The PDK used here is IHP SG13G2 with a modified .lib file: the timing, capacitance and power values were changed, while the .lef, .gds and wire RC files are unchanged. All results below are for the modified .lib, and differ from what the original PDK gives.

### src/rtl/flit_link_tx_pkg.sv
// Shared link definitions for both ends of a router-to-router flit link:
// flit width default, the flit type macro and the credit-width derivation.
`ifndef FLIT_LINK_TX_PKG_SV
`define FLIT_LINK_TX_PKG_SV

`define FLIT_LINK_FLIT_T(w) logic [(w)-1:0]

package flit_link_tx_pkg;

  localparam int FLIT_SIZE_DEF = 32;

  function automatic int clogb2(input int value);
    int r;
    r = 0;
    while ((1 << r) < value) r++;
    return r;
  endfunction

  // The counter must hold 0..depth inclusive, hence depth+1 codes.
  function automatic int credit_width(input int depth);
    return clogb2(depth + 1);
  endfunction

endpackage

`endif

### src/rtl/flit_link_tx_credit_counter.sv
// Saturating up/down credit counter: reset to MAX, one down per send,
// one up per returned credit; flags zero and over-return.
module flit_link_tx_credit_counter
  import flit_link_tx_pkg::*;
#(
  parameter int MAX = 8,
  localparam int W = credit_width(MAX)
) (
  input  logic         clk,
  input  logic         rst,
  input  logic         dec,
  input  logic         inc,
  output logic [W-1:0] cnt,
  output logic         zero,
  output logic         ovf
);

  localparam logic [W-1:0] MAX_C = W'(MAX);

  assign zero = (cnt == '0);
  // A credit arriving with nothing sent while already full has no slot to return to.
  assign ovf  = inc & ~dec & (cnt == MAX_C);

  always_ff @(posedge clk) begin
    if (!rst) begin
      cnt <= MAX_C;
    end else if (inc && !dec && !ovf) begin
      cnt <= cnt + 1'b1;
    end else if (dec && !inc) begin
      cnt <= cnt - 1'b1;
    end
  end

endmodule

### src/rtl/flit_link_tx.sv
// Upstream end of a router link with credit-based flow control.
// Optional macro FLIT_LINK_TX_ERR_EN adds a sticky credit-overflow flag err_o.
module flit_link_tx
  import flit_link_tx_pkg::*;
#(
  parameter int FLIT_SIZE = FLIT_SIZE_DEF,
  parameter int BUFFER_SIZE = 8,
  localparam int CREDIT_W = credit_width(BUFFER_SIZE)
) (
  input  logic                       clk,
  input  logic                       rst,
  input  `FLIT_LINK_FLIT_T(FLIT_SIZE) data_i,
  input  logic                       valid_i,
  output logic                       ready_o,
  output `FLIT_LINK_FLIT_T(FLIT_SIZE) data_o,
  output logic                       valid_o,
  input  logic                       credit_i,
  output logic [CREDIT_W-1:0]        credits_o
`ifdef FLIT_LINK_TX_ERR_EN
  ,
  output logic                       err_o
`endif
);

  logic send;
  logic zero;
`ifdef FLIT_LINK_TX_ERR_EN
  logic ovf;
`else
  logic ovf_unused;
`endif

  assign ready_o = ~zero;
  assign send    = valid_i & ready_o;

  flit_link_tx_credit_counter #(
    .MAX (BUFFER_SIZE)
  ) u_credit_counter (
    .clk  (clk),
    .rst  (rst),
    .dec  (send),
    .inc  (credit_i),
    .cnt  (credits_o),
    .zero (zero),
`ifdef FLIT_LINK_TX_ERR_EN
    .ovf  (ovf)
`else
    .ovf  (ovf_unused)
`endif
  );

  // data_o only loads on a send so the link wires stay quiet when idle.
  always_ff @(posedge clk) begin
    if (!rst) begin
      valid_o <= 1'b0;
      data_o  <= '0;
    end else begin
      valid_o <= send;
      if (send) data_o <= data_i;
    end
  end

`ifdef FLIT_LINK_TX_ERR_EN
  always_ff @(posedge clk) begin
    if (!rst) begin
      err_o <= 1'b0;
    end else if (ovf) begin
      err_o <= 1'b1;
    end
  end
`endif

endmodule

### config.mk
export PLATFORM = ihp-sg13g2
export DESIGN_NAME = flit_link_tx
export DESIGN_NICKNAME = d
export VERILOG_FILES = /design/src/rtl/flit_link_tx_pkg.sv /design/src/rtl/flit_link_tx_credit_counter.sv /design/src/rtl/flit_link_tx.sv
export SDC_FILE = /design/constraint.sdc
export NUM_CORES = 1
export LEC_CHECK = 0
export BUFFER_PORTS_ARGS = -buffer_cell sg13g2_buf_4
export CAP_MARGIN = 40
export CORE_ASPECT_RATIO = 1.1
export CORE_MARGIN = 20
export CORE_UTILIZATION = 50
export DETAILED_ROUTE_END_ITERATION = 10
export LIB_FILES = /design/modified/sg13g2_stdcell_typ_1p20V_25C.lib
export PLACE_DENSITY = 0.87
export REMOVE_ABC_BUFFERS = 1
export SYNTH_ARGS = -nofsm -noshare
export SYNTH_HDL_FRONTEND = slang
export SYNTH_SLANG_ARGS = --single-unit
### constraint.sdc
create_clock -name clk -period 1.3 [get_ports clk]
set_clock_uncertainty 0.15 [all_clocks]
set_input_delay 0.13 -clock clk [delete_from_list [all_inputs] [get_ports clk]]
set_output_delay 0.13 -clock clk [all_outputs]
set_load 0.02 [all_outputs]
### ihp-sg13g2_excerpts/config.mk
# From ihp-sg13g2/config.mk (excerpt)
# The design's config.mk overrides what is set with ?=.
export DONT_USE_CELLS += \
sg13g2_lgcp_1 \
sg13g2_sighold \
sg13g2_slgcp_1 \
sg13g2_dfrbp_2
export IO_PLACER_V ?= Metal2
export IO_PLACER_H ?= Metal3
export CORE_MARGIN ?= 17.5
export PLACE_DENSITY ?= 0.65
export MIN_ROUTING_LAYER    ?= Metal2
export MAX_ROUTING_LAYER    ?= Metal5
### ihp-sg13g2_excerpts/tech.lef
# From ihp-sg13g2/lef/sg13g2_tech.lef (excerpt)
LAYER Metal2
  TYPE ROUTING ;
  DIRECTION VERTICAL ;
  PITCH 0.48 ;
  WIDTH 0.20 ;
END Metal2
LAYER Metal3
  TYPE ROUTING ;
  DIRECTION HORIZONTAL ;
  PITCH 0.42 ;
  WIDTH 0.20 ;
END Metal3
LAYER Metal4
  TYPE ROUTING ;
  DIRECTION VERTICAL ;
  PITCH 0.48 ;
  WIDTH 0.20 ;
END Metal4
LAYER Metal5
  TYPE ROUTING ;
  DIRECTION HORIZONTAL ;
  PITCH 0.42 ;
  WIDTH 0.20 ;
END Metal5
# From ihp-sg13g2/lef/sg13g2_stdcell.lef (excerpt)
SITE CoreSite
  CLASS CORE ;
  SIZE 0.48 BY 3.78 ;
END CoreSite
### ihp-sg13g2_excerpts/setRC.tcl
# From ihp-sg13g2/setRC.tcl (excerpt)
# kohm/um and pF/um, for estimates until the routed wires are extracted.
set_layer_rc -layer Metal2 -resistance 2.53519E-03 -capacitance 1.69121E-04
set_layer_rc -layer Metal3 -resistance 1.54329E-03 -capacitance 1.82832E-04
set_layer_rc -layer Metal4 -resistance 6.31424E-04 -capacitance 1.66454E-04
set_layer_rc -layer Metal5 -resistance 6.84051E-04 -capacitance 8.57431E-05
set_wire_rc -signal -resistance 2.07259E-03 -capacitance 1.73072E-04
set_wire_rc -clock -resistance 2.48603E-03 -capacitance 1.44812E-04
### ihp-sg13g2_excerpts/modified/cells.lib
/* modified .lib: these are not the original PDK's values */
/* Excerpt of the modified library that the flow read. Cells: for some kinds of gate, the type with
   the most total area after synthesis of the first run. It also covers part of the worst setup path
   after synthesis of the first run. Some of that path's arcs have their delay table, with only the
   index points near the path's slews and loads. Of an arc's conditions, only those that set its
   delay on the path are kept. The other tables are samples, cut to their first index points. Other
   cells, attributes and tables are omitted. */
/* /design/modified/sg13g2_stdcell_typ_1p20V_25C.lib (modified) */
library (sg13g2_stdcell_typ_1p20V_25C) {
  delay_model : table_lookup;
  capacitive_load_unit (1,pf);
  leakage_power_unit : "1pW";
  time_unit : "1ns";
  voltage_unit : "1V";
  nom_voltage : 1.2;
  power_lut_template (POWER_7x7ds1) {
    variable_1 : input_transition_time;
    variable_2 : total_output_net_capacitance;
  }
  lu_table_template (TIMING_DELAY_7x7ds1) {
    variable_1 : input_net_transition;
    variable_2 : total_output_net_capacitance;
  }
  power_lut_template (passive_POWER_7x1ds1) {
    variable_1 : input_transition_time;
  }
  cell (sg13g2_a21oi_1) {
    area : 9.072;
    cell_leakage_power : 162.557;
    pin (Y) {
      direction : "output";
      function : "!((A1*A2)+B1)";
      max_capacitance : 0.3;
      timing () {
        related_pin : "A1";
        timing_sense : negative_unate;
        timing_type : combinational;
        cell_rise (TIMING_DELAY_7x7ds1) {
          index_1 ("0.0186, 0.0966, 0.174");
          index_2 ("0.001, 0.0234, 0.039");
          values ( \
            "0.0370591, 0.141175, 0.212301", \
            "0.0573918, 0.166818, 0.238279", \
            "0.0685219, 0.188377, 0.260747" \
          );
        }
      }
    }
    pin (A1) {
      direction : "input";
      capacitance : 0.00241114;
      rise_capacitance : 0.00238874;
      fall_capacitance : 0.00243354;
    }
    pin (A2) {
      direction : "input";
      capacitance : 0.00243959;
      rise_capacitance : 0.00247666;
      fall_capacitance : 0.00240253;
    }
    pin (B1) {
      direction : "input";
      capacitance : 0.00230263;
      rise_capacitance : 0.00235904;
      fall_capacitance : 0.00224623;
    }
  }
  cell (sg13g2_and2_1) {
    area : 9.072;
    cell_leakage_power : 180.269;
    pin (X) {
      direction : "output";
      function : "(A*B)";
      max_capacitance : 0.3;
      timing () {
        related_pin : "B";
        timing_sense : positive_unate;
        timing_type : combinational;
        cell_fall (TIMING_DELAY_7x7ds1) {
          index_1 ("0.0186, 0.0966");
          index_2 ("0.001, 0.0234, 0.039");
          values ( \
            "0.0491558, 0.094372, 0.122414", \
            "0.0778927, 0.124014, 0.152171" \
          );
        }
      }
      internal_power () {
        related_pin : "B";
        rise_power (POWER_7x7ds1) {
          index_1 ("0.0186, 0.0966, 0.174");
          index_2 ("0.001, 0.0234, 0.039");
          values ( \
            "0.00945607, 0.0099431, 0.00994595", \
            "0.00915774, 0.00959372, 0.00971029", \
            "0.00910339, 0.00946682, 0.00950889" \
          );
        }
      }
    }
    pin (A) {
      direction : "input";
      capacitance : 0.00188149;
      rise_capacitance : 0.00188283;
      fall_capacitance : 0.00188015;
    }
    pin (B) {
      direction : "input";
      capacitance : 0.00187673;
      rise_capacitance : 0.00191623;
      fall_capacitance : 0.00183723;
    }
  }
  cell (sg13g2_buf_16) {
    area : 45.36;
    cell_leakage_power : 1246.85;
    pin (X) {
      direction : "output";
      function : "A";
      max_capacitance : 4.8;
      timing () {
        related_pin : "A";
        timing_sense : positive_unate;
        timing_type : combinational;
        cell_rise (TIMING_DELAY_7x7ds1) {
          index_1 ("0.0186, 0.0966, 0.174");
          index_2 ("0.001, 0.3744, 0.624");
          values ( \
            "0.0554099, 0.128643, 0.172263", \
            "0.0926739, 0.167088, 0.210617", \
            "0.116846, 0.193256, 0.236591" \
          );
        }
      }
    }
    pin (A) {
      direction : "input";
      capacitance : 0.0141514;
      rise_capacitance : 0.0143887;
      fall_capacitance : 0.0139141;
    }
  }
  cell (sg13g2_dfrbpq_1) {
    area : 48.9888;
    cell_leakage_power : 428.833;
    pin (Q) {
      direction : "output";
      function : "IQ";
      max_capacitance : 0.3;
      timing () {
        related_pin : "CLK";
        timing_sense : non_unate;
        timing_type : rising_edge;
        cell_fall (TIMING_DELAY_7x7ds1) {
          index_1 ("0.0186, 0.0966");
          index_2 ("0.001, 0.0234, 0.039");
          values ( \
            "0.101828, 0.138018, 0.160862", \
            "0.12665, 0.162923, 0.185858" \
          );
        }
      }
    }
    pin (CLK) {
      direction : "input";
      capacitance : 0.00282507;
      rise_capacitance : 0.00302874;
      fall_capacitance : 0.00258746;
      internal_power () {
        rise_power (passive_POWER_7x1ds1) {
          index_1 ("0.0186, 0.0966");
          values ( \
            "0.012041, 0.0116199" \
          );
        }
      }
    }
    pin (D) {
      direction : "input";
      capacitance : 0.00144801;
      rise_capacitance : 0.00143772;
      fall_capacitance : 0.00145831;
    }
    pin (RESET_B) {
      direction : "input";
      capacitance : 0.00518839;
      rise_capacitance : 0.00519852;
      fall_capacitance : 0.00517995;
    }
    ff (IQ,IQN) {
      clear : "RESET_B'";
      clocked_on : "CLK";
      next_state : "D";
    }
  }
  cell (sg13g2_inv_1) {
    area : 5.4432;
    cell_leakage_power : 73.0837;
    pin (Y) {
      direction : "output";
      function : "!(A)";
      max_capacitance : 0.3;
      timing () {
        related_pin : "A";
        timing_sense : negative_unate;
        timing_type : combinational;
        cell_rise (TIMING_DELAY_7x7ds1) {
          index_1 ("0.0186, 0.0966, 0.174");
          index_2 ("0.001, 0.0234");
          values ( \
            "0.0137783, 0.0568809", \
            "0.0266884, 0.0853439", \
            "0.0331377, 0.10789" \
          );
        }
      }
    }
    pin (A) {
      direction : "input";
      capacitance : 0.00289612;
      rise_capacitance : 0.00294839;
      fall_capacitance : 0.00284387;
    }
  }
  cell (sg13g2_mux2_1) {
    area : 18.144;
    cell_leakage_power : 211.852;
    pin (X) {
      direction : "output";
      function : "(!S*A0)+(S*A1)";
      max_capacitance : 0.3;
      timing () {
        related_pin : "S";
        timing_sense : negative_unate;
        timing_type : combinational;
        when : "(A0 * !A1)";
        cell_fall (TIMING_DELAY_7x7ds1) {
          index_1 ("0.0186, 0.0966");
          index_2 ("0.001, 0.0234");
          values ( \
            "0.0956388, 0.141232", \
            "0.118674, 0.164218" \
          );
        }
      }
      internal_power () {
        related_pin : "S";
        rise_power (POWER_7x7ds1) {
          index_1 ("0.0186, 0.0966");
          index_2 ("0.001, 0.0234, 0.039");
          values ( \
            "0.00753372, 0.00784962, 0.00787244", \
            "0.00745791, 0.00775779, 0.00780626" \
          );
        }
      }
    }
    pin (A0) {
      direction : "input";
      capacitance : 0.00255811;
      rise_capacitance : 0.00259717;
      fall_capacitance : 0.00251903;
    }
    pin (A1) {
      direction : "input";
      capacitance : 0.00265384;
      rise_capacitance : 0.00269275;
      fall_capacitance : 0.00261493;
    }
    pin (S) {
      direction : "input";
      capacitance : 0.00464629;
      rise_capacitance : 0.00468886;
      fall_capacitance : 0.00460371;
    }
  }
  cell (sg13g2_nand2b_1) {
    area : 9.072;
    cell_leakage_power : 190.355;
    pin (Y) {
      direction : "output";
      function : "!(!A_N*B)";
      max_capacitance : 0.3;
      timing () {
        related_pin : "A_N";
        timing_sense : positive_unate;
        timing_type : combinational;
        cell_rise (TIMING_DELAY_7x7ds1) {
          index_1 ("0.0186, 0.0966");
          index_2 ("0.001, 0.0234, 0.039");
          values ( \
            "0.0421928, 0.095226, 0.130478", \
            "0.0692073, 0.122703, 0.158106" \
          );
        }
      }
    }
    pin (A_N) {
      direction : "input";
      capacitance : 0.00170406;
      rise_capacitance : 0.0017268;
      fall_capacitance : 0.00168132;
    }
    pin (B) {
      direction : "input";
      capacitance : 0.00229928;
      rise_capacitance : 0.00238922;
      fall_capacitance : 0.00220935;
    }
  }
  cell (sg13g2_nor2_1) {
    area : 7.2576;
    cell_leakage_power : 70.485;
    pin (Y) {
      direction : "output";
      function : "!(A+B)";
      max_capacitance : 0.3;
      timing () {
        related_pin : "A";
        timing_sense : negative_unate;
        timing_type : combinational;
        cell_rise (TIMING_DELAY_7x7ds1) {
          index_1 ("0.0186, 0.0966");
          index_2 ("0.001, 0.0234, 0.039");
          values ( \
            "0.0440453, 0.181563, 0.275831", \
            "0.0688911, 0.214242, 0.308827" \
          );
        }
      }
    }
    pin (A) {
      direction : "input";
      capacitance : 0.00331434;
      rise_capacitance : 0.00328328;
      fall_capacitance : 0.00334541;
    }
    pin (B) {
      direction : "input";
      capacitance : 0.00318178;
      rise_capacitance : 0.00326212;
      fall_capacitance : 0.00310142;
    }
  }
  cell (sg13g2_o21ai_1) {
    area : 9.072;
    cell_leakage_power : 119.042;
    pin (Y) {
      direction : "output";
      function : "!((A1+A2)*B1)";
      max_capacitance : 0.3;
      timing () {
        related_pin : "A2";
        timing_sense : negative_unate;
        timing_type : combinational;
        cell_rise (TIMING_DELAY_7x7ds1) {
          index_1 ("0.0186, 0.0966, 0.174");
          index_2 ("0.001, 0.0234");
          values ( \
            "0.0479567, 0.177418", \
            "0.0720759, 0.206633", \
            "0.0890044, 0.235172" \
          );
        }
      }
    }
    pin (A1) {
      direction : "input";
      capacitance : 0.00279839;
      rise_capacitance : 0.00287527;
      fall_capacitance : 0.0027215;
    }
    pin (A2) {
      direction : "input";
      capacitance : 0.0027727;
      rise_capacitance : 0.00292786;
      fall_capacitance : 0.00261754;
    }
    pin (B1) {
      direction : "input";
      capacitance : 0.00266399;
      rise_capacitance : 0.00273868;
      fall_capacitance : 0.0025893;
    }
  }
  cell (sg13g2_or3_1) {
    area : 12.7008;
    cell_leakage_power : 106.073;
    pin (X) {
      direction : "output";
      function : "(A+B+C)";
      max_capacitance : 0.3;
      timing () {
        related_pin : "B";
        timing_sense : positive_unate;
        timing_type : combinational;
        cell_fall (TIMING_DELAY_7x7ds1) {
          index_1 ("0.0186, 0.0966");
          index_2 ("0.001, 0.0234");
          values ( \
            "0.0871128, 0.138104", \
            "0.106265, 0.157438" \
          );
        }
      }
    }
    pin (A) {
      direction : "input";
      capacitance : 0.00274988;
      rise_capacitance : 0.0027611;
      fall_capacitance : 0.00273868;
    }
    pin (B) {
      direction : "input";
      capacitance : 0.00267929;
      rise_capacitance : 0.00271824;
      fall_capacitance : 0.00264033;
    }
    pin (C) {
      direction : "input";
      capacitance : 0.00254726;
      rise_capacitance : 0.00264935;
      fall_capacitance : 0.00244519;
    }
  }
  cell (sg13g2_tiehi) {
    area : 7.2576;
    cell_leakage_power : 73.7439;
    pin (L_HI) {
      direction : "output";
      function : "1";
    }
  }
}
(results with the modified .lib)
Word level (Yosys, flattened, before mapping)
Index checks and enable logic that the tools add are counted.
{ "totals": {"output_inout_bits": 38, "inputBits": 36, "register_bits": 37, "word_cells": 21} }
{ "classes": {"n_mux": 2, "bitwise": 5, "n_reduce_logical": 8, "addsub": 2, "n_eq_ne": 1} }
{ "ops": {"columns": ["op", "n"], "rows": [
  ["$mux 4", 2],
  ["$add 4x1->4 const B", 1],
  ["$eq 4x4->1 const B", 1],
  ["$logic_not 4->1", 1],
  ["$sub 4x1->4 const B", 1],
  ["$and 1x1->1", 3],
  ["$logic_and 1x1->1", 3],
  ["$logic_not 1->1", 3],
  ["$not 1->1", 2],
  ["$reduce_bool 2->1", 1]
]} }

Logic depth before layout (Yosys ltp)
Gate-level depths: netlist of the first run.
{ "depth": {"depth_word": 9, "ltp_mapped": 7, "depth_no_buf": 4} }

Modules after synthesis
A second synthesis of the first run with hierarchy kept.
{ "unflattened": {"cells_unflattened": 190, "area_unflattened_um2": 3670.5} }
{ "by_module_without_submodules": {"columns": ["module", "n_inst", "cells_per_inst", "area_per_inst_um2", "seq_area_each_um2"], "rows": [
  ["flit_link_tx", 1, 144, 3050.0, 1616.6],
  ["flit_link_tx_credit_counter", 1, 46, 620.4, 196.0]
]} }

Worst setup path after synthesis of the first run
Ideal clock, no wire load.
{ "synth_timing": {"path_type": "register -> register", "from": "reg u_credit_counter.cnt[1]", "to": "reg data_o[12] in the netlist's numbering", "t_arrival_ns": 0.764, "n_path_buf": 3, "path_stages_with_launch": 8, "synth_period_minus_slack_ns": 0.991, "required_ns": 1.074, "setup_slack_ns": 0.309, "setup_ns": 0.076, "cell_sequence": "dfrbpq_1 > buf_8 > or3_1 > o21ai_1 > buf_8 > buf_16 > mux2_1 > and2_1"} }
{ "synth_between": {"elab_chain_len": 3} }
{ "synth_rtl": {"columns": ["element", "line_no", "rtl"], "rows": [
  ["start: declaration", "flit_link_tx_credit_counter.sv:13", "output logic [W-1:0] cnt,"],
  ["start signal: assignment", "flit_link_tx_credit_counter.sv:28", "cnt <= cnt + 1'b1;"],
  ["start signal: assignment", "flit_link_tx_credit_counter.sv:30", "cnt <= cnt - 1'b1;"],
  ["$logic_not 4->1", "flit_link_tx_credit_counter.sv:20", "assign zero = (cnt == '0);"],
  ["$not 1->1", "flit_link_tx.sv:33", "assign ready_o = ~zero;"],
  ["$and 1x1->1", "flit_link_tx.sv:34", "assign send = valid_i & ready_o;"],
  ["end signal: assignment", "flit_link_tx.sv:59", "if (send) data_o <= data_i;"],
  ["end: declaration", "flit_link_tx.sv:15", "output `FLIT_LINK_FLIT_T(FLIT_SIZE) data_o,"]
]} }
No other way between the ends.
A chain may end at the register's enable or synchronous reset.

Worst setup path in the final report of the first run
{ "layout_timing": {"from": "in credit_i", "to": "reg u_credit_counter.cnt[3]"} }
{ "layout_between": {"elab_chain_len": 5, "elab_cells_between_ends": 9, "cone_classes": "1 x mux; 2 x bitwise; 6 x reduce/logical"} }
{ "layout_rtl": {"columns": ["element", "line_no", "rtl"], "rows": [
  ["start: declaration", "flit_link_tx.sv:17", "input logic credit_i,"],
  ["$and 1x1->1 (2 in a row)", "flit_link_tx_credit_counter.sv:22", "assign ovf = inc & ~dec & (cnt == MAX_C);"],
  ["$logic_not 1->1", "flit_link_tx_credit_counter.sv:27", "end else if (inc && !dec && !ovf) begin"],
  ["$logic_and 1x1->1", "flit_link_tx_credit_counter.sv:27", null],
  ["$mux 4 / $reduce_bool 2->1 (equally long branches)", null, null]
]} }
Several ways; a longest one is shown, not always the timed one.

The excerpt's cells in the synthesized netlist of the first run
{ "synth_cells_by_type": {"columns": ["lib_cell", "n", "total_area_um2"], "rows": [
  ["dfrbpq_1", 37, 1812.6],
  ["mux2_1", 33, 598.8],
  ["and2_1", 34, 308.4],
  ["buf_16", 3, 136.1],
  ["o21ai_1", 8, 72.6],
  ["nor2_1", 6, 43.5],
  ["a21oi_1", 4, 36.3],
  ["nand2b_1", 2, 18.1],
  ["or3_1", 1, 12.7],
  ["inv_1", 2, 10.9],
  ["tiehi", 1, 7.3],
  ["types not in the excerpt (10)", 18, 203.2],
  ["all cells", 149, 3260.5]
]} }

Slew, load and delay along the worst setup path after synthesis of the first run
Ideal clock, no wire load.
{ "synth_path_start": {"path_type": "register -> register", "launch_clock_arrival_ns": 0.0000} }
{ "synth_arcs": {"columns": ["lib_cell", "pins", "edge_in_out", "input_transition_ns", "output_load_pF", "arc_delay_ns"], "rows": [
  ["dfrbpq_1", "CLK -> Q", "rise -> fall", 0.0000, 0.0270, 0.1373],
  ["buf_8", "A -> X", "fall -> fall", 0.0590, 0.0213, 0.0886],
  ["or3_1", "B -> X", "fall -> fall", 0.0247, 0.0100, 0.1090],
  ["o21ai_1", "A2 -> Y", "fall -> rise", 0.0375, 0.0072, 0.0901],
  ["buf_8", "A -> X", "rise -> rise", 0.0897, 0.0572, 0.1115],
  ["buf_16", "A -> X", "rise -> rise", 0.0438, 0.0469, 0.0765],
  ["mux2_1", "S -> X", "rise -> fall", 0.0264, 0.0018, 0.0996],
  ["and2_1", "B -> X", "fall -> fall", 0.0225, 0.0015, 0.0515]
]} }
{ "synth_capture": {"t_arrival_ns": 0.7643, "required_ns": 1.0737, "setup_slack_ns": 0.3094} }

(results with the modified .lib)
==> results of run 1 <==
[cell type report]
cell class                 instances  share of cell area (%)
clock buffer                       9                    2.52
clock inverter                     3                   0.315
inverter                           2                   0.210
multi-input combinational         98                    23.1
sequential                        37                    34.9
tie                               37                    5.18
timing repair buffer             125                    33.8
[cells in the mapped netlist, drive strengths merged]
| cell type | n | area share, % |
|---|---|---|
| or2 | 1 | 0.28 |
| nand2 | 1 | 0.22 |
| nor2 | 6 | 1.3 |
| inv | 2 | 0.33 |
| nor2b | 3 | 0.83 |
| o21ai | 8 | 2.2 |
| and2 | 34 | 9.5 |
| dfrbpq | 37 | 56 |
| tiehi | 1 | 0.22 |
| buf | 11 | 7.2 |
| mux2 | 33 | 18 |
| a21oi | 4 | 1.1 |
| a221oi | 2 | 0.89 |
| a21o | 1 | 0.39 |
| nand2b | 2 | 0.56 |
| nor4 | 1 | 0.33 |
| or3 | 1 | 0.39 |
| nand3 | 1 | 0.28 |
[final timing paths]
kind                             end  slack [ns]
max          u_credit_counter.cnt[3]        0.16
min          u_credit_counter.cnt[0]        0.05
min reg2reg                data_o[3]        0.11
max reg2reg               data_o[29]        0.22
[worst min-delay path, cell delays in order]
cell	delay, ns
buf_4	0.08
o21ai_1	0.05
a221oi_1	0.08
nor2_1	0.05
[power by group through the flow]
stage	Clock [uW]	Combinational, uW	Sequential (uW)
global route	735	752	1840
CTS	677	699	1840
detailed placement	0	600	1860
finish	678	708	1840
global placement	0	594	1850
floorplan	0	210	1910
[registers in the layout (all words and copies together) (netlist names)]
register and cells:
valid_o 1, u_credit_counter.cnt 4, data_o 32
[metal layers]
layer / wire (um) / GRT usage (%)
Metal2: 4770 / 22.5
Metal3: 3030 / 10.2
Metal5: 0 / 0
Metal4: 103 / 0
[logic make-up (layout without fill, tap and decap cells)]
group	Yosys count	count (layout)	synth area share, %
simple gates	50	50	13.7
flops	37	37	55.6
mux	33	33	18.4
compound gates	15	15	4.62
buf+inv	13	139	7.51
other cells	1	37	0.223
[metrics by stage]
stage	power [uW]	instance area, um2	TNS (ns)	worst slack, ns	std cells
detailed placement	2460	4490	0	0.235	265
global route	3330	5190	0	0.0719	311
global placement	2450	4490	0	0.286	265
finish	3230	5190	0	0.158	311
CTS	3210	5190	0	0.204	311
floorplan	2120	3290	-13.32	-0.408	174
[cells in the final DEF, fill, tap and decap left out]
| cell | n |
|---|---|
| buf_4 | 82 |
| dfrbpq_1 | 37 |
| tiehi | 37 |
| and2_1 | 34 |
| dlygate4sd3_1 | 34 |
| mux2_1 | 33 |
| buf_1 | 14 |
| o21ai_1 | 8 |
| nor2_1 | 6 |
| inv_1 | 5 |
| a21oi_1 | 4 |
| buf_2 | 4 |
| nor2b_1 | 3 |
| nand2b_1 | 2 |
| a221oi_1 | 2 |
| nor4_1 | 1 |
| a21o_1 | 1 |
| nand2_1 | 1 |
| nand3_1 | 1 |
| or3_1 | 1 |
| or2_1 | 1 |
==> impl_metrics.toml, run 1 <==
[power_and_ir_drop]
combPwrFrac_pct = 22.0
p_seq_share_pct = 57.0
ir_drop_mv = 4.03
swShare_pct = 16.4
p_int_uw = 2700
powerDensity_nw_per_um2 = 622
switchingPower_uw = 528
power_frac_clock_pct = 21.0
leakage_uw = 0.111

[detailed_routing]
drc_errors = 0
vias = 1493
firstDrtPassIters = 5
via_per_inst = 4.80
detail-route-antenna-nets = 0
wire_per_inst_um = 25.4
drt-initial-drc-count = 81
wirelength_um = 7900

[final_layout]
drive_above_1_share_pct = 27.7
area_growth_pct = 59.1
nets = 346
multi_input_area_um2 = 1200
fillers = 206
fin_util_pct = 85.1
register_area_um2 = 1810
n_antenna_cell = 0

[placement]
place.gp.congestion = 0.531
io_buffers = 73
dp_hpwl_um = 5400

[flow_run]
max_cap_violations = 0

[clock_network]
clk_latency_ns = 0.21
cts_tree = "done"
clk_pin_slew_ns = 0.04
numClockSinks = 37
cts_setup_buffers = 0
cts_resized = 0
cts-root-to-sink-buffers = 2
cts_root_buf = "buf_4"
hold_buffers = 34
h-tree-depth = 3
cts_made_buffers = 9

[timing]
period_needed_ns = 1.14
finalHoldWorstSlack_ns = 0.0480
slew_headroom_pct = 90.4
finalHoldViolations = 0
period_share_pct = 87.8
drv_slew = 0
drv_fanout = 0
worst_pin_slew_ns = 0.240
finalSetupViolCount = 0
max_freq_mhz = 876
rsz0062_at_grt = "false"

[worst_hold_path]
hold_path.class = "primary input to register"
hold_start = "valid_i"
min_path_cells = 4

[floorplanning]
num_rows = 21
core_region_area_um2 = 6100
dieArea_um2 = 14600
die_w_um = 117
start_util_pct = 53.5
boundaryPins = 74
taps = 0
die_height_um = 125

[yosys]
yosysSeqAreaShare_pct = 55.6
yosysWarnings = 1
syn_inst = 149
ys_ff_latch = 37
avgSynthCellArea_um2 = 21.9
syn_area_um2 = 3260
synth.distinct_cells = 21

[critical_path]
critical_path.startpoint = "credit_i"
path_max_fanout = 6
r2r_cells = 6
crit_slowest_cell = "dlygate4sd3_1"
cp_num_buf_inv = 2
required_ns = 1.27
max_stage_delay_ns = 0.34
endpoint_kind = "register"
r2r_start = "u_credit_counter.cnt[3]"
worst_path_dominant_cell_family = "buffers and inverters"
cp-start-kind = "primary input"
crit_type = "primary input to register"
cp_num_cells = 6
crit_chain = "dlygate4sd3_1, buf_4, nor2b_1, nand3_1, mux2_1, o21ai_1"
critPathArrivalTime_ns = 1.12

[outcome]
status = "finished clean"

[global_route]
antenna_found_initial = 0
grt_pass1_vias = 1621
grt_pass1_wl_um = 12100
grt_max_degree = 9
grtUsageTotal_pct = 7.76
overflow = 0
Power figures use the tool's default switching activity.
==> inputs of run 2 (changes only) <==
==> constraint.sdc (replaced) <==
create_clock -name clk -period 1.3 [get_ports clk]
set_clock_uncertainty 0.15 [all_clocks]
set_input_delay 0.195 -clock clk [delete_from_list [all_inputs] [get_ports clk]]
set_output_delay 0.195 -clock clk [all_outputs]
set_load 0.02 [all_outputs]
(results with the modified .lib)
==> run 2 against run 1 <==
Against the previous run: via count fell by 13%; sequential share of layout area rose by 4.2 points; largest power group unchanged; fmax rose by 7.5%; cell area fell by 11%; worst hold slack got worse by 0.042 ns; final cell count fell by 11%; largest cell class unchanged; critical path type is now register to register; setup slack improved by 0.080 ns; sequential power barely moved; first-iteration DRC count rose by 7.4%; critical path depth did not move; combinational power fell by 16%.
==> impl_metrics.toml, run 2 (same netlist as run 1, synthesis figures left out) <==
[final_layout]
regMostFlops = "data_o"
final_cell_mix = "82 x buf_4, 37 x dfrbpq_1, 37 x tiehi, 34 x and2_1, 33 x mux2_1"
reg_top3 = "data_o (32), u_credit_counter.cnt (4), valid_o (1)"
layout_commonest_cell = "buf_4"
area_growth_pct = 42.0
largest_reg_flops = 32
fillers = 250
n_antenna_cell = 0
nets = 312
drive_above_1_share_pct = 30.7
design_area_um2 = 4630

[critical_path]
critical_path.startpoint = "u_credit_counter.cnt[3]"
cp_common_cell = "buf_2"
crit_chain = "or3_1, o21ai_1, buf_2, buf_2, mux2_1, and2_1"
path_max_fanout = 5
crit_type = "register to register"
crit_slowest_cell = "o21ai_1"
cp-start-kind = "register"
endpoint_kind = "register"
r2r_start = "u_credit_counter.cnt[3]"
max_stage_delay_ns = 0.15
critPathArrivalTime_ns = 1.05
required_ns = 1.29
cp_num_buf_inv = 2
worst_path_dominant_cell_family = "buffers and inverters"

[power_and_ir_drop]
swShare_pct = 15.7
power_frac_clock_pct = 21.4
combPwrFrac_pct = 19.1
powerDensity_nw_per_um2 = 668
p_int_uw = 2610
leakage_uw = 0.146
p_seq_share_pct = 59.4
ir_drop_mv = 13.1
switchingPower_uw = 486

[floorplanning]
start_util_pct = 53.5
dieArea_um2 = 14600
core_region_area_um2 = 6100
die_w_um = 117
die_height_um = 125
boundaryPins = 74
num_rows = 21
taps = 0

[worst_hold_path]
hold_path.class = "primary input to register"
hold_start = "rst"

[detailed_routing]
firstDrtPassIters = 6
drc_errors = 0
wire_per_inst_um = 22.8
drt-initial-drc-count = 87
via_per_inst = 4.71
wirelength_um = 6310
vias = 1305
detail-route-antenna-nets = 0

[placement]
dpl_cell_area_um2 = 4480
place_ws_ns = 0.228
io_buffers = 73
dp_hpwl_um = 5330
place.gp.congestion = 0.534

[clock_network]
numClockSinks = 37
clk_pin_slew_ns = 0.04
hold_buffers = 0
cts_root_buf = "buf_4"
cts_setup_buffers = 0
cts-root-to-sink-buffers = 2
clk_latency_ns = 0.21
cts_resized = 0
cts_tree = "done"
cts_made_buffers = 9
h-tree-depth = 3

[timing]
finalHoldWorstSlack_ns = 0.00639
fin_ws_ns = 0.238
fin_setup_tns_ns = 0
drv_slew = 0
drv_fanout = 0
period_needed_ns = 1.06
slew_headroom_pct = 90.5
rsz0062_at_grt = "false"
max_freq_mhz = 942
finalSetupViolCount = 0
period_share_pct = 81.7
finalHoldViolations = 0
worst_pin_slew_ns = 0.238

[global_route]
grt_max_degree = 9
overflow = 0
grt_pass1_vias = 1409
grtUsageTotal_pct = 6.26
grt_pass1_wl_um = 9700
antenna_found_initial = 0

[outcome]
status = "finished clean"

[flow_run]
max_cap_violations = 0
[run 2: changes by cell type in the layout (fill, tap and decap cells not counted)]
| cell | delta |
|---|---|
| buf_1 | +1 |
| dlygate4sd3_1 | -34 |
| buf_2 | -1 |
[run 2: path summary, 6_finish.rpt]
kind | slack [ns] | end | cells after the start
worst max-delay path | 0.24 | data_o[23] | 6
worst min-delay path | 0.006 | u_credit_counter.cnt[1] | 3
worst max register to register | 0.24 | data_o[23] | 6
worst min register to register | 0.11 | data_o[28] | 2
[run 2: routing by layer]
metal | GRT usage, % | wire (um) | up-vias
Metal2 | 16.5 | 3510 | 542
Metal4 | 0 | 84 | 0
Metal3 | 9.40 | 2710 | 15
Metal5 | 0 | 0 | -
Metal1 | - | - | 748
[run 2: through the flow]
stage / utilization, % / cells / power, uW
3_3_place_gp: 73.5 / 265 / 2440
5_1_grt: 76.0 / 277 / 3220
6_report: 76.0 / 277 / 3090
4_1_cts: 76.0 / 277 / 3120
2_1_floorplan: - / 174 / 2120
3_5_place_dp: 73.5 / 265 / 2450
[run 2: layout make-up]
class / count / area (um2) / area share, %
Sequential cell: 37 / 1810 / 39.1
Timing Repair Buffer: 91 / 1200 / 25.8
Multi-Input combinational cell: 98 / 1200 / 25.8
Tie cell: 37 / 269 / 5.80
Clock buffer: 9 / 131 / 2.82
Clock inverter: 3 / 16.3 / 0.353
Inverter: 2 / 10.9 / 0.235
[run 2: power by group through the flow]
stage,combinational (uW),sequential (uW),clock (uW)
CTS,599,1840,680
detailed placement,596,1860,0
global route,635,1840,737
finish,592,1840,664
floorplan,210,1910,0
global placement,588,1860,0
[run 2: worst min-delay path: stages]
cell	delay (ns)
buf_4	0.07
inv_1	0.05
a221oi_1	0.03
